$ cat src/rtl/oob_dev.sv
// oob_dev: SATA device-side out-of-band (OOB) handshake.
// It answers a host COMRESET with COMINIT, answers COMWAKE with COMWAKE,
// sends ALIGN primitives until the host sends ALIGN back, and then passes
// data through in READY.
module oob_dev #(
    parameter int          DATA_BYTE_WIDTH = 4,
    parameter int          OOB_BURST_CLKS  = 160,
    parameter logic [15:0] COMWAKE_TIMEOUT = 16'd8192,
    parameter logic [15:0] ALIGN_TIMEOUT   = 16'd4096
) (
    input  logic                         clk,
    input  logic                         rst,
    input  logic                         gtx_ready,
    input  logic                         rxcominitdet_in,
    input  logic                         rxcomwakedet_in,
    input  logic                         rxelecidle_in,
    input  logic                         rxbyteisaligned,
    input  logic [DATA_BYTE_WIDTH*8-1:0] rxdata_in,
    input  logic [DATA_BYTE_WIDTH-1:0]   rxcharisk_in,
    input  logic [DATA_BYTE_WIDTH*8-1:0] txdata_in,
    input  logic [DATA_BYTE_WIDTH-1:0]   txcharisk_in,
    output logic                         txcominit,
    output logic                         txcomwake,
    output logic                         txelecidle,
    output logic [DATA_BYTE_WIDTH*8-1:0] txdata_out,
    output logic [DATA_BYTE_WIDTH-1:0]   txcharisk_out,
    output logic [DATA_BYTE_WIDTH*8-1:0] rxdata_out,
    output logic [DATA_BYTE_WIDTH-1:0]   rxcharisk_out,
    output logic                         phy_ready
);

    localparam int DW = DATA_BYTE_WIDTH * 8;
    localparam int KW = DATA_BYTE_WIDTH;

    localparam logic [DW-1:0] ALIGN_DATA  = 32'h7B4A4ABC;
    localparam logic [KW-1:0] ALIGN_K     = 4'b0001;
    localparam logic [15:0]   BURST_LAST  = 16'(OOB_BURST_CLKS - 1);
    localparam logic [15:0]   CWAKE_LAST  = COMWAKE_TIMEOUT - 16'd1;
    localparam logic [15:0]   ALIGN_LAST  = ALIGN_TIMEOUT - 16'd1;

    typedef enum logic [2:0] {
        IDLE,
        SEND_COMINIT,
        WAIT_COMINIT,
        WAIT_COMWAKE,
        SEND_COMWAKE,
        WAIT_COMWAKE_END,
        SEND_ALIGN,
        READY
    } state_t;

    state_t      state;
    state_t      next;
    logic [15:0] cnt;
    logic        align_match;

    assign align_match = rxbyteisaligned && (rxcharisk_in == ALIGN_K)
                         && (rxdata_in == ALIGN_DATA);

    // Next-state decode; global aborts override the state-local transitions.
    always_comb begin
        next = state;
        unique case (state)
            IDLE:             if (gtx_ready && rxcominitdet_in) next = SEND_COMINIT;
            SEND_COMINIT:     next = WAIT_COMINIT;
            WAIT_COMINIT:     if (cnt == BURST_LAST) next = WAIT_COMWAKE;
            WAIT_COMWAKE: begin
                if (rxcomwakedet_in)          next = SEND_COMWAKE;
                else if (cnt == CWAKE_LAST)   next = SEND_COMINIT;
            end
            SEND_COMWAKE:     next = WAIT_COMWAKE_END;
            WAIT_COMWAKE_END: if (cnt >= BURST_LAST && !rxelecidle_in) next = SEND_ALIGN;
            SEND_ALIGN: begin
                if (align_match)              next = READY;
                else if (cnt == ALIGN_LAST)   next = IDLE;
            end
            READY:            if (rxelecidle_in && cnt == BURST_LAST) next = IDLE;
            default:          next = IDLE;
        endcase
        if (rxcominitdet_in && state != IDLE && state != SEND_COMINIT)
            next = SEND_COMINIT;
        if (!gtx_ready)
            next = IDLE;
    end

    // State register.
    always_ff @(posedge clk) begin
        if (rst) state <= IDLE;
        else     state <= next;
    end

    // Shared cycle counter: clears on state entry and saturates. In READY it
    // counts consecutive rx electrical-idle cycles, so it also clears on any
    // non-idle cycle there.
    always_ff @(posedge clk) begin
        if (rst)                                   cnt <= '0;
        else if (next != state)                    cnt <= '0;
        else if (state == READY && !rxelecidle_in) cnt <= '0;
        else if (cnt != '1)                        cnt <= cnt + 16'd1;
    end

    // Tx-side outputs are registered from the next state so they line up
    // with the state register rather than lagging it by a cycle.
    always_ff @(posedge clk) begin
        if (rst) begin
            txcominit     <= 1'b0;
            txcomwake     <= 1'b0;
            txelecidle    <= 1'b1;
            phy_ready     <= 1'b0;
            txdata_out    <= '0;
            txcharisk_out <= '0;
        end else begin
            txcominit     <= (next == SEND_COMINIT);
            txcomwake     <= (next == SEND_COMWAKE);
            txelecidle    <= !(next == SEND_ALIGN || next == READY);
            phy_ready     <= (next == READY);
            txdata_out    <= '0;
            txcharisk_out <= '0;
            if (next == SEND_ALIGN) begin
                txdata_out    <= ALIGN_DATA;
                txcharisk_out <= ALIGN_K;
            end else if (next == READY) begin
                txdata_out    <= txdata_in;
                txcharisk_out <= txcharisk_in;
            end
        end
    end

    // Rx word pass-through with one cycle of latency.
    always_ff @(posedge clk) begin
        if (rst) begin
            rxdata_out    <= '0;
            rxcharisk_out <= '0;
        end else begin
            rxdata_out    <= rxdata_in;
            rxcharisk_out <= rxcharisk_in;
        end
    end

endmodule
$ cat config.mk
export PLATFORM = ihp-sg13g2
export DESIGN_NAME = oob_dev
export DESIGN_NICKNAME = d
export VERILOG_FILES = /design/src/rtl/oob_dev.sv
export SDC_FILE = /design/constraint.sdc
export NUM_CORES = 1
export LEC_CHECK = 0
export BUFFER_PORTS_ARGS = -buffer_cell sg13g2_buf_2
export CORE_AREA = 18 18 145 148
export DETAILED_ROUTE_END_ITERATION = 8
export DIE_AREA = 0 0 163 166
export PLACE_DENSITY = 0.74
export SYNTH_ARGS = -nofsm -noshare
export SYNTH_HDL_FRONTEND = slang
export SYNTH_SLANG_ARGS = --single-unit
export TNS_END_PERCENT = 20
$ cat constraint.sdc
create_clock -name clk -period 1.6 [get_ports clk]
set_input_delay 0 -clock clk [delete_from_list [all_inputs] [get_ports clk]]
set_output_delay 0 -clock clk [all_outputs]
set_load 0.02 [all_outputs]
==> After elaboration in Yosys (flattened, before gate mapping) <==
Index checks and enable logic that the tools add are counted.
{ "word_totals": {"elab_cells": 64, "output_inout_bits": 76, "ff_bits": 95, "input_bits": 79} }
{ "op_classes": {"bitwise": 1, "n_reduce_logical": 15, "order_cmp": 1, "eq_ne": 19, "n_addsub": 1, "n_mux": 15} }
{ "ops": {"columns": ["op", "n"], "rows": [
  ["$mux 31", 2],
  ["$eq 32x31->1 const B", 1],
  ["$mux 3", 10],
  ["$pmux 3 s8", 1],
  ["$eq 3x3->1 const B", 7],
  ["$add 16x1->16 const B", 1],
  ["$eq 16x12->1 const B", 1],
  ["$eq 16x13->1 const B", 1],
  ["$eq 16x8->1 const B", 1],
  ["$ge 16x8->1 const B", 1],
  ["$ne 16x16->1 const B", 1],
  ["$logic_and 1x1->1", 8],
  ["$eq 3x1->1 const B", 2],
  ["$eq 3x2->1 const B", 2],
  ["$reduce_or 3->1", 2],
  ["$eq 4x1->1 const B", 1],
  ["$logic_not 3->1", 1],
  ["$ne 3x1->1 const B", 1],
  ["$ne 3x3->1", 1],
  ["$reduce_bool 3->1", 1],
  ["$logic_not 1->1", 2],
  ["$mux 1", 2],
  ["$logic_or 1x1->1", 1],
  ["$not 1->1", 1]
]} }

==> Logic depth before layout (Yosys ltp) <==
Gate-level depths: netlist (run 1).
{ "depth": {"ltp_word": 10, "depth_mapped": 10, "mapped_depth_nobuf": 7} }

==> Least setup slack after synthesis (run 1) <==
No wires, ideal clock.
{ "synth_timing": {"path_kind": "reg2reg", "from": "register cnt[3]", "to": "register cnt[11]", "path_slack_ns": 0.249, "stages_incl_launch_ff": 9, "t_required_ns": 1.480, "path_buffers": 2, "t_arrival_ns": 1.231, "setup_time_ns": 0.120, "period_less_slack_ns": 1.351, "path_cell_list": "dfrbpq_1 -> nand4_1 -> or4_1 -> o21ai_1 -> nand4_1 -> a21o_1 -> buf_4 -> buf_8 -> nor2_2"} }
{ "synth_via": {"elab_chain_len": 8, "word_cells_on_any_way": 20, "classes_between": "add/sub (1); order compare (1); eq/ne (5); mux (10); reduce/logical (3)"} }
{ "synth_rtl": {"columns": ["element", "line_no", "source"], "rows": [
  ["start: declaration", "54", "logic [15:0] cnt;"],
  ["start signal: assignment", "99", "else if (cnt != '1) cnt <= cnt + 16'd1;"],
  ["$ge 16x8->1, or another cell as far along", "72", "WAIT_COMWAKE_END: if (cnt >= BURST_LAST && !rxelecidle_in) next = SEND_ALIGN;"],
  ["$logic_and 1x1->1, or another cell as far along", "72", null],
  ["$mux 3, on equally long branches", null, null],
  ["$pmux 3 s8", "63", "unique case (state)"],
  ["$mux 3", "80", "if (rxcominitdet_in && state != IDLE && state != SEND_COMINIT)"],
  ["$mux 3", "82", "if (!gtx_ready)"],
  ["$ne 3x3->1", "97", "else if (next != state) cnt <= '0;"],
  ["$reduce_or 3->1 (no line)", null, null]
]} }
Parallel ways exist; a longest one is shown, timed or not.
A chain may end at the register's enable or synchronous reset.

==> Final worst setup path (run 1) <==
{ "layout_timing": {"from": "register cnt[12]", "to": "register txdata_out[16]"} }
{ "layout_via": {"elab_chain_len": 9, "word_cells_on_any_way": 20, "classes_between": "order compare (1); eq/ne (5); mux (10); bitwise (1); reduce/logical (3)"} }
{ "layout_rtl": {"columns": ["element", "line_no", "source"], "rows": [
  ["$ge 16x8->1, or another cell as far along", "72", null],
  ["$logic_and 1x1->1, or another cell as far along", "72", null],
  ["$mux 3, on equally long branches", null, null],
  ["$pmux 3 s8 *", "63", null],
  ["$mux 3 *", "80", null],
  ["$mux 3 *", "82", null],
  ["$eq 3x3->1", "122", "end else if (next == READY) begin"],
  ["$not 1->1 (no line)", null, null],
  ["$reduce_or 3->1 (no line) *", null, null],
  ["end signal: assignment", "123", "txdata_out <= txdata_in;"],
  ["end: declaration", "25", "output logic [DATA_BYTE_WIDTH*8-1:0] txdata_out,"]
]} }
Every way passes the cells marked *; elsewhere a longest branch is shown, timed or not.

==> metrics.md, run 1 <==
| Metric | Value |
|---|---|
| Status | `finished, violations left` |
| Violated checks | `fanout limit` |
| Sequential area share after synthesis | `0.654` |
| Via count | `~3500` |
| CTS Buf Count | `17` |
| Slew @ Worst Pin | `approximately 0.21 ns` |
| Drt first-iter violations | `between 100 and 150` |
| CTS tree | `done` |
| Syn avg cell area | `between 20 and 25 um2` |
| Crit Path Category | `reg2reg` |
| Seq pwr share | `0.658` |
| Max Cap Violations | `0` |
| Final worst path period need | `about 1.5 ns` |
| Final WL | `17.1 mm` |
| Final worst-path cycle share | `0.942` |
| RSZ-0062 raised after global routing | `true` |
| Final hold vios | `0` |
| Clock skew | `0.00628 ns` |
| Yosys warns | `1` |
| CTS sink count | `95` |
| CTS Root Cell | `buf_4` |
| Mapped Cells | `approximately 350` |
| H-tree levels | `4` |
| Final-stage net count | `approximately 800` |
| # Taps | `0` |
| DIE HEIGHT | `166 um` |
| Syn Std Cell Area | `roughly 0.0071 mm2` |
| Max Fclk | `663 MHz` |
| Row cnt | `34` |
| Startpoint Class | `register` |
| IO Pins | `between 150 and 200` |
| Yosys cell types | `33` |
| Port Buf Inserts | `around 150` |
| Die ar. | `between 0.02 and 0.03 mm2` |
| Post-DP Area | `0.00934 mm2` |
| Vias in the first global route | `3565` |
| Tot GR Track Use | `0.0855` |
| Latest clock arrival within the worst-skew pair | `around 0.34 ns` |
| WP data arrival | `between 1.5 and 2 ns` |
| Fillcell total | `~750` |
| ANT cells | `0` |
| Syn-to-layout area delta | `54.8%` |
| Comb pwr share | `0.076` |
| Clock-pin slew on the worst setup and hold paths | `roughly 0.04 ns` |
| Proportion of layout cells with a drive suffix above 1 | `0.278` |
| Clock power frac | `0.266` |
| Switching share of power | `0.149` |
| Max-slew headroom | `0.915` |
| Final antenna-violating net count | `0` |
| Initial antenna violation count | `0` |
| Fin area | `around 0.011 mm2` |
| Final hold slack | `0.0682 ns` |
| Drt first pass iters | `4` |
| Starting density of the core | `0.437` |
| HPWL Detailed | `~12 mm` |
| Die width | `163 um` |
| Core ar. | `between 0.015 and 0.02 mm2` |
| Tot Pwr | `4.97 mW` |
| Peak VDD IR | `roughly 7.3 mV` |
| Vias per cell | `around 4.9` |
| CP Max Fanout | `8` |
| Pint | `around 4.2 mW` |
| Global-route wire length before repair | `about 26 mm` |
| Fin Setup TNS | `0 ns` |
| Drt drc | `0` |
| Post-layout util | `0.677` |
| Critical path required time | `between 1.5 and 2 ns` |
| Bufs on Longest Clock Path | `2` |
| Pwr dens | `451 mW/mm2` |
| Largest net degree at the start of global routing | `17` |
| Setup Viol. Count Final | `0` |
| Grt total ovfl | `0` |
| Switching power | `0.743 mW` |
| P_leak | `418 nW` |
| HP Class | `in2reg` |
| DR WL/cell | `~24 um` |
| GPL Wtd Cong | `between 0.5 and 0.6` |
| Synthesized flop and latch total | `95` |
| Slew Viols, Final | `0` |
| Max-fanout violation count | `1` |
| Crit. End Element | `register` |
-- synthesized netlist by cell type (all sizes together) --
cell / count / area [um2]
or2: 5 / 45.4
buf: 16 / 192
or3: 1 / 12.7
a221oi: 2 / 29.0
nand2b: 4 / 36.3
mux2: 1 / 18.1
xnor2: 7 / 102
nand2: 14 / 102
nor2: 25 / 214
a21o: 4 / 50.8
and2: 26 / 236
tiehi: 1 / 7.26
nor3: 7 / 63.5
xor2: 4 / 58.1
nor2b: 40 / 367
and4: 3 / 43.5
nor4: 7 / 98.0
inv: 29 / 158
or4: 4 / 58.1
and3: 2 / 25.4
a21oi: 25 / 227
nand4: 13 / 142
nand3: 6 / 54.4
nand3b: 2 / 25.4
dfrbpq: 95 / 4650
a22oi: 1 / 10.8
o21ai: 10 / 90.7
-- flip-flops by register name, indices dropped and copies added (netlist names) --
signal and cells:
rxdata_out 32, cnt 16, state 3, rxcharisk_out 4
phy_ready 1, txcominit 1, txdata_out 32, txelecidle 1
txcomwake 1, txcharisk_out 4
-- power groups by stage --
stage	clock (mW)	sequential (mW)	combinational [mW]
floorplan	0	3.33	0.101
global placement	0	3.30	0.248
detailed placement	0	3.30	0.251
CTS	1.37	3.27	0.365
global route	1.46	3.27	0.409
finish	1.32	3.27	0.377
-- stage by stage --
step | cells | setup WS [ns]
2_1_floorplan | 448 | 0.249
3_3_place_gp | 624 | 0.0916
3_5_place_dp | 624 | 0.0555
4_1_cts | 717 | 0.0348
5_1_grt | 717 | -0.0101
6_report | 717 | 0.0928
-- layout by cell type, fill, tap and decap left out --
cell type,instances
buf_2,161
tiehi,95
dfrbpq_1,94
dlygate4sd3_1,75
nor2b_1,39
inv_1,30
buf_1,27
and2_1,26
a21oi_1,25
buf_8,19
nor2_1,16
nand2_1,14
nand4_1,13
o21ai_1,10
nor2_2,9
nor3_1,7
xnor2_1,7
nor4_2,6
nand3_1,6
or2_1,5
or4_1,4
a21o_1,4
nand2b_1,4
xor2_1,4
and4_1,3
nand3b_1,2
and3_1,2
a221oi_1,2
buf_4,2
nor4_1,1
a22oi_1,1
or3_1,1
mux2_1,1
nor2b_2,1
dfrbpq_2,1
-- cell type report --
| type | count | area [um2] | area share |
|---|---|---|---|
| Clock buffer | 17 | 392 | 0.0356 |
| Timing Repair Buffer | 267 | 2970 | 0.269 |
| Inverter | 29 | 158 | 0.0143 |
| Tie cell | 95 | 689 | 0.0626 |
| Clock inverter | 1 | 5.44 | 0.000494 |
| Multi-Input combinational cell | 213 | 2150 | 0.195 |
| Sequential cell | 95 | 4660 | 0.423 |
-- routing by layer --
metal   wire, um  up-vias  share of wire  GRT usage
Metal5         0        -              0          0
Metal1         -     1867              -          -
Metal2     10700     1593           0.62      0.251
Metal4       424        0          0.025    0.00114
Metal3      5990       80           0.35      0.105
-- critical path, stage by stage, from the launching register on --
cell and delay, ns:
dfrbpq_1 0.19, nor4_1 0.22, buf_1 0.13, nand2_1 0.08, or3_1 0.18, and2_1 0.08
nand4_1 0.07, nor2b_1 0.15, buf_8 0.11, buf_8 0.08, and2_1 0.09
-- logic make-up (layout without fill, tap and decap cells) --
family / count (synthesis) / count (layout) / synth area share
other: 1 / 95 / 0.00102
buffers and inverters: 45 / 314 / 0.0492
flip-flops: 95 / 95 / 0.654
multiplexers: 1 / 1 / 0.00255
XOR/XNOR: 11 / 11 / 0.0224
AND/OR/NAND/NOR: 159 / 159 / 0.214
AO/OA/AOI/OAI: 42 / 42 / 0.0573
-- what timing repair did --
| item | 4_1_cts | 5_1_grt |
|---|---|---|
| resized for setup | 0 | 11 |
| setup buffers | 0 | 0 |
| hold buffers | 75 | 0 |
| endpoints found under the setup margin | 0 | 35 |
| hold endpoints to repair | 77 | 0 |
-- path summary, 6_finish.rpt --
path,startpoint,endpoint,slack [ns],depth (start not counted)
setup / recovery,cnt[12],txdata_out[16],0.09,10
hold / removal,rxcominitdet_in,txcominit,0.07,5
setup reg to reg,cnt[12],txdata_out[16],0.09,10
hold reg to reg,cnt[4],cnt[4],0.35,2
Power figures use the tool's default switching activity.
==> run 2: changes to the inputs <==
--- a/config.mk
+++ b/config.mk
@@ -10,6 +10,7 @@
 export DETAILED_ROUTE_END_ITERATION = 8
 export DIE_AREA = 0 0 163 166
 export PLACE_DENSITY = 0.74
+export SETUP_SLACK_MARGIN = 0.1
 export SYNTH_ARGS = -nofsm -noshare
 export SYNTH_HDL_FRONTEND = slang
 export SYNTH_SLANG_ARGS = --single-unit
==> metrics.md, run 2 (synthesis results as in run 1) <==
| Metric | Value |
|---|---|
| Proportion of layout cells with a drive suffix above 1 | `0.302 (+0.0240)` |
| Max Cap Violations | `0 (unchanged)` |
| Violated checks | `fanout limit` |
| Global-route wire length before repair | `25.8 mm (-0.11%)` |
| GPL Wtd Cong | `0.510 (unchanged)` |
| Row cnt | `34 (unchanged)` |
| Core ar. | `0.0163 mm2 (unchanged)` |
| Initial antenna violation count | `0 (unchanged)` |
| Crit Path Category | `reg2reg` |
| Top Family by Delay on Critical Path | `simple AND/OR/NAND/NOR gates` |
| Final-stage net count | `813 (+2.0%)` |
| Slowest stage cell on the critical path | `or4_1` |
| Latest clock arrival within the worst-skew pair | `0.33 ns (about the same)` |
| Drt drc | `0 (unchanged)` |
| Slew Viols, Final | `0 (unchanged)` |
| Hold depth | `5 (unchanged)` |
| Peak VDD IR | `6.07 mV (-17%)` |
| Port Buf Inserts | `154 (unchanged)` |
| CTS sink count | `95 (unchanged)` |
| Drt first-iter violations | `167 (+22%)` |
| Reg2reg end | `cnt[0]` |
| Commonest non-fill, non-tap cell in the layout | `buf_2` |
| Metal3 Routed Length | `6.15 mm (+2.6%)` |
| Grt total ovfl | `0 (unchanged)` |
| Tot GR Track Use | `0.0854 (about the same)` |
| Tot Pwr | `4.99 mW (+0.44%)` |
| Via count | `3681 (+4.0%)` |
| P_leak | `411 nW (-1.8%)` |
| Clock skew | `0.00364 ns (-0.00264 ns)` |
| DRT Metal2 WL | `10.9 mm (+2.3%)` |
| Critical path required time | `1.81 ns (about the same)` |
| Final worst path period need | `1.54 ns (+0.0318 ns)` |
| Slowest Stage Delay on Critical Path | `0.25 ns (+0.03 ns)` |
| Startpoint Class | `register` |
| Vias in the first global route | `3567 (+0.056%)` |
| Reg-to-Reg Start | `cnt[7]` |
| Starting density of the core | `0.437 (unchanged)` |
| Crit path buffers/inverters | `2 (-1)` |
| H-tree levels | `4 (unchanged)` |
| Final hold vios | `0 (unchanged)` |
| CTS Root Cell | `buf_4` |
| WP data arrival | `1.75 ns (+0.03 ns)` |
| Reg2Reg Setup Slack | `0.06 ns (-0.03 ns)` |
| Setup Viol. Count Final | `0 (unchanged)` |
| Most used cell, CP | `nand4_1` |
| Most frequent cells in the layout | `164 x buf_2, 95 x tiehi, 89 x dfrbpq_1` |
| Max Fclk | `650 MHz (-2.1%)` |
| Multi-input logic area | `0.00220 mm2 (+2.4%)` |
| Status | `finished, violations left` |
| Vias per cell | `5.02 (+1.7%)` |
| RSZ-0062 raised after global routing | `true` |
| Cells on worst reg2reg path | `8 (-2)` |
| DR WL/cell | `24.2 um (+1.8%)` |
| ANT cells | `0 (unchanged)` |
| CTS tree | `done` |
| Clock-pin slew on the worst setup and hold paths | `0.04 ns (about the same)` |
| Max-fanout violation count | `1 (unchanged)` |
| HP Class | `in2reg` |
| Crit. End Element | `register` |
| Bufs on Longest Clock Path | `2 (unchanged)` |
| Die ar. | `0.0271 mm2 (unchanged)` |
| # Taps | `0 (unchanged)` |
| Final worst-path cycle share | `0.962 (+0.0199)` |
| Max-slew headroom | `0.911 (-0.00384)` |
| Pwr dens | `442 mW/mm2 (-1.9%)` |
| Fin area | `0.0113 mm2 (+2.4%)` |
| Post-DP Area | `0.00934 mm2 (unchanged)` |
| Regs by FF count | `rxdata_out: 32 flops, txdata_out: 32 flops, cnt: 16 flops` |
| Crit-path cells | `nand4_1, or4_1, o21ai_1, nand4_1, a21o_2, buf_8, buf_2, nor2b_2` |
| Final hold slack | `0.0654 ns (-0.00273 ns)` |
| Syn-to-layout area delta | `58.5%` |
| Metal4 routed WL | `711 um (+68%)` |
| Final antenna-violating net count | `0 (unchanged)` |
| Largest net degree at the start of global routing | `17 (unchanged)` |
| Register Area | `0.00466 mm2 (+0.19%)` |
| HPWL Detailed | `12.3 mm (unchanged)` |
| Final WL | `17.8 mm (+4.0%)` |
| DIE HEIGHT | `166 um (unchanged)` |
| IO Pins | `155 (unchanged)` |
| Die width | `163 um (unchanged)` |
| CP Max Fanout | `4 (-4)` |
| Startpoint of the worst hold path | `rxcominitdet_in` |
| CTS Buf Count | `17 (unchanged)` |
| Hold EP | `txcominit` |
| Slew @ Worst Pin | `0.223 ns (+0.00962 ns)` |
| Fillcell total | `714 (-4.4%)` |
| Drt first pass iters | `4 (unchanged)` |
==> run 2: changes by cell type in the layout (fill, tap and decap cells not counted), sizes merged <==
cell / delta
buf: +16
==> run 2: routing by layer <==
metal | GRT usage | up-vias | part of all wire
Metal3 | 0.105 | 117 | 0.35
Metal5 | 0 | - | 0
Metal1 | - | 1902 | -
Metal2 | 0.251 | 1662 | 0.61
Metal4 | 0.00114 | 0 | 0.040
==> run 2: worst max path at each step <==
stage,cells after the start,startpoint,to,slack [ns]
after floorplan,8,cnt[3],cnt[11],0.25
after global placement,9,state[1],txdata_out[3],0.09
after detailed placement,9,state[1],txcharisk_out[0],0.06
after CTS,9,cnt[12],txdata_out[11],0.09
after global routing,7,cnt[4],cnt[7],-0.04
final,8,cnt[7],cnt[0],0.06
==> run 2: timing repair <==
action	in CTS	in global routing
hold buffers	75	0
setup endpoints to repair	15	54
hold endpoints to repair	77	0
pin swaps	2	17
cloned	0	0
resized for setup	3	36
setup buffers	0	16
==> run 2: power by group <==
group / switching, mW / internal (mW)
Sequential: 0.0118 / 3.26
Clock: 0.568 / 0.755
Combinational: 0.169 / 0.228
Total: 0.749 / 4.24
==> run 2: worst reg2reg max path: cells and delay by family, from the launching register on <==
family / cells / stage delay [ns]
buffers and inverters: 2 / 0.17
AND/OR/NAND/NOR: 4 / 0.68
AO/OA/AOI/OAI: 2 / 0.39
flip-flops: 1 / 0.19
==> run 2: stage by stage <==
| stage | worst slack (ns) | setup TNS (ns) | cells | util |
|---|---|---|---|---|
| floorplan | 0.249 | 0 | 448 | - |
| global placement | 0.0916 | 0 | 624 | 0.574 |
| detailed placement | 0.0555 | 0 | 624 | 0.574 |
| CTS | 0.0915 | 0 | 717 | 0.673 |
| global route | -0.0441 | -0.296 | 733 | 0.693 |
| finish | 0.0610 | 0 | 733 | 0.693 |
==> run 2: final cells by class <==
cell class,count,area share
sequential,95,0.413
timing repair buffer,283,0.281
multi-input combinational,213,0.195
tie,95,0.0611
clock buffer,17,0.0347
inverter,29,0.0140
clock inverter,1,0.000482
==> run 3: changes to the inputs <==
--- a/config.mk
+++ b/config.mk
@@ -5,10 +5,12 @@
 export SDC_FILE = /design/constraint.sdc
 export NUM_CORES = 1
 export LEC_CHECK = 0
+export ABC_AREA = 1
 export BUFFER_PORTS_ARGS = -buffer_cell sg13g2_buf_2
-export CORE_AREA = 18 18 145 148
+export CORE_AREA = 18 18 146 149
 export DETAILED_ROUTE_END_ITERATION = 8
-export DIE_AREA = 0 0 163 166
+export DIE_AREA = 0 0 164 167
+export MAX_ROUTING_LAYER = Metal4
 export PLACE_DENSITY = 0.74
 export SETUP_SLACK_MARGIN = 0.1
 export SYNTH_ARGS = -nofsm -noshare
==> metrics.md, run 3 <==
| Metric | Value |
|---|---|
| ANT cells | `0 (unchanged)` |
| Die width | `164 um (+0.61%)` |
| Crit-path cells | `nand2_2, nor2_2, nand2_2, nor2_2, nand2_2, o21ai_1, nand2_1, nor2_2, nand2_2, nand2_2, xnor2_1, buf_8, buf_8, nor3_2` |
| Cells on worst reg2reg path | `14 (+6)` |
| Max Fclk | `672 MHz (+3.5%)` |
| Final hold vios | `0 (unchanged)` |
| Simple-Gate Fraction of Synth Area | `0.235 (+0.0212)` |
| WP data arrival | `1.68 ns (-0.07 ns)` |
| Pwr dens | `443 mW/mm2 (about the same)` |
| Final-stage net count | `844 (+3.8%)` |
| Register Area | `0.00467 mm2 (+0.19%)` |
| Slowest stage cell on the critical path | `dfrbpq_2` |
| CTS Buf Count | `17 (unchanged)` |
| DIE HEIGHT | `167 um (+0.60%)` |
| Max Cap Violations | `0 (unchanged)` |
| Synth area leader | `dfrbpq_1` |
| Yosys warns | `1 (unchanged)` |
| XOR/XNOR Fraction of Synth Area | `0.0180 (-0.00441)` |
| Max-fanout violation count | `1 (unchanged)` |
| Top FF cell, synth | `dfrbpq_1` |
| Syn avg cell area | `18.4 um2 (-8.3%)` |
| Latest clock arrival within the worst-skew pair | `0.33 ns (about the same)` |
| Via count | `3477 (-5.5%)` |
| Vias in the first global route | `3663 (+2.7%)` |
| Grt total ovfl | `0 (unchanged)` |
| Compound-Gate Fraction of Synth Area | `0.0420 (-0.0153)` |
| Starting density of the core | `0.442 (+0.00467)` |
| Violated checks | `fanout limit` |
| Largest net degree at the start of global routing | `17 (unchanged)` |
| DR WL/cell | `22.7 um (-6.4%)` |
| Final WL | `17.3 mm (-2.4%)` |
| GPL Wtd Cong | `0.631 (+24%)` |
| CTS Root Cell | `buf_4` |
| Final antenna-violating net count | `0 (unchanged)` |
| IO Pins | `155 (unchanged)` |
| Main combinational cell family by area after synthesis | `simple AND/OR/NAND/NOR gates` |
| Crit. End Element | `register` |
| Row cnt | `34 (unchanged)` |
| CTS sink count | `95 (unchanged)` |
| Syn-to-layout area delta | `55.9%` |
| Core ar. | `0.0164 mm2 (+0.76%)` |
| Peak VDD IR | `7.61 mV (+25%)` |
| Critical path required time | `1.79 ns (-0.02 ns)` |
| Tot GR Track Use | `0.115 (+0.0294)` |
| Setup Viol. Count Final | `0 (unchanged)` |
| Max-slew headroom | `0.926 (+0.0152)` |
| Die ar. | `0.0274 mm2 (+1.2%)` |
| Fin Setup TNS | `0 ns (unchanged)` |
| Most frequent cell after synthesis | `dfrbpq_1` |
| Syn Std Cell Area | `0.00725 mm2 (+1.8%)` |
| Mapped Cells | `393 (+11%)` |
| Proportion of layout cells with a drive suffix above 1 | `0.318 (+0.0166)` |
| Sequential area share after synthesis | `0.642 (-0.0118)` |
| CTS tree | `done` |
| Port Buf Inserts | `154 (unchanged)` |
| P_leak | `419 nW (+1.9%)` |
| Fillcell total | `728 (+2.0%)` |
| HP Class | `in2reg` |
| Slew @ Worst Pin | `0.185 ns (-0.0380 ns)` |
| Yosys cell types | `26 (-21%)` |
| Post-DP Area | `0.00936 mm2 (+0.23%)` |
| Drt first-iter violations | `152 (-9.0%)` |
| Tot Pwr | `5.00 mW (+0.21%)` |
| Hold depth | `6 (+1)` |
| Global-route wire length before repair | `25.6 mm (-0.67%)` |
| CP Max Fanout | `8 (+4)` |
| Regs by FF count | `rxdata_out: 32 flops, txdata_out: 32 flops, cnt: 16 flops` |
| HPWL Detailed | `11.9 mm (-3.9%)` |
| Startpoint Class | `register` |
| Clock skew | `0.00356 ns (-0.0000818 ns)` |
| Final worst path period need | `1.49 ns (-0.0516 ns)` |
| Drt first pass iters | `4 (unchanged)` |
| Crit Path Category | `reg2reg` |
| # Taps | `0 (unchanged)` |
| Commonest non-fill, non-tap cell in the layout | `buf_2` |
| Top cell type's share of synthesized area | `0.642 (-0.0118)` |
| Synthesized flop and latch total | `95 (unchanged)` |
| Final worst-path cycle share | `0.930 (-0.0323)` |
| Initial antenna violation count | `0 (unchanged)` |
| RSZ-0062 raised after global routing | `true` |
| Slowest Stage Delay on Critical Path | `0.20 ns (-0.05 ns)` |
| Final hold slack | `0.0394 ns (-0.0261 ns)` |
| Drt drc | `0 (unchanged)` |
| Clock-pin slew on the worst setup and hold paths | `0.04 ns (about the same)` |
| Commonest cells in the netlist | `95 x dfrbpq_1, 51 x inv_1, 49 x nand2_1` |
| H-tree levels | `4 (unchanged)` |
| Most frequent cells in the layout | `157 x buf_2, 95 x tiehi, 84 x dfrbpq_1` |
| Slew Viols, Final | `0 (unchanged)` |
| Fin area | `0.0113 mm2 (+0.16%)` |
| Bufs on Longest Clock Path | `2 (unchanged)` |
| Status | `finished, violations left` |
| Top cells by area, synth | `dfrbpq_1 64%, nand2_1 4.9%, nor2_1 4.1%, inv_1 3.8%, a21oi_1 3.5%` |
| Vias per cell | `4.55 (-9.4%)` |
| Mux contribution to synthesized area | `0 (-0.00255)` |
| Multi-input logic area | `0.00222 mm2 (+0.74%)` |
| Most used cell, CP | `nand2_2` |
| Post-layout util | `0.689 (-0.00411)` |
[run 3: cell families (layout without fill, tap and decap cells)]
logic type,after synthesis,count (layout)
buffers and inverters,64,341
xor gates and xnor gates,9,9
and+or+nand+nor,191,191
other,1,95
AOI/OAI and AO/OA,33,33
DFF,95,95
[run 3: per-layer routing]
layer | wire, um | up-vias | GRT usage
Metal3 | 6460 | 45 | 0.112
Metal2 | 10700 | 1499 | 0.232
Metal1 | - | 1933 | -
Metal4 | 207 | 0 | 0.000815
Metal5 | 0 | - | -
[run 3: worst paths after layout]
check                       start        to  slack, ns
hold reg to reg            cnt[4]    cnt[4]       0.33
setup / recovery           cnt[6]    cnt[2]       0.11
setup reg to reg           cnt[6]    cnt[2]       0.11
hold / removal    rxcominitdet_in  state[2]       0.04
[run 3: through the flow]
stage	std cells	setup WS [ns]
2_1_floorplan	487	0.254
3_3_place_gp	651	0.107
3_5_place_dp	651	0.0578
4_1_cts	748	0.104
5_1_grt	764	0.0175
6_report	764	0.113
[run 3: critical path: cells and delay by family (launching register included)]
family / cells / cell delay (ns)
AO/OA/AOI/OAI: 1 / 0.09
XOR/XNOR: 1 / 0.10
buffers and inverters: 2 / 0.18
flip-flops: 1 / 0.20
AND/OR/NAND/NOR: 10 / 0.79
[run 3: cell type report]
cell class | instances | area share
Clock buffer | 17 | 0.0347
Clock inverter | 1 | 0.000482
Inverter | 52 | 0.0254
Multi-Input combinational cell | 233 | 0.196
Sequential cell | 95 | 0.413
Tie cell | 95 | 0.0610
Timing Repair Buffer | 271 | 0.269
[run 3: where the power goes]
part / internal, mW / switching [mW] / total, mW
logic: 0.220 / 0.176 / 0.396
clock network: 0.755 / 0.582 / 1.34
registers: 3.26 / 0.0107 / 3.27
total: 4.24 / 0.768 / 5.00
[run 3: what timing repair did]
action,4_1_cts,5_1_grt
endpoints found under the hold margin,77,0
endpoints found under the setup margin,32,45
setup buffers,2,17
gates resized for setup,7,30
hold buffers,77,0
pin swaps,1,16
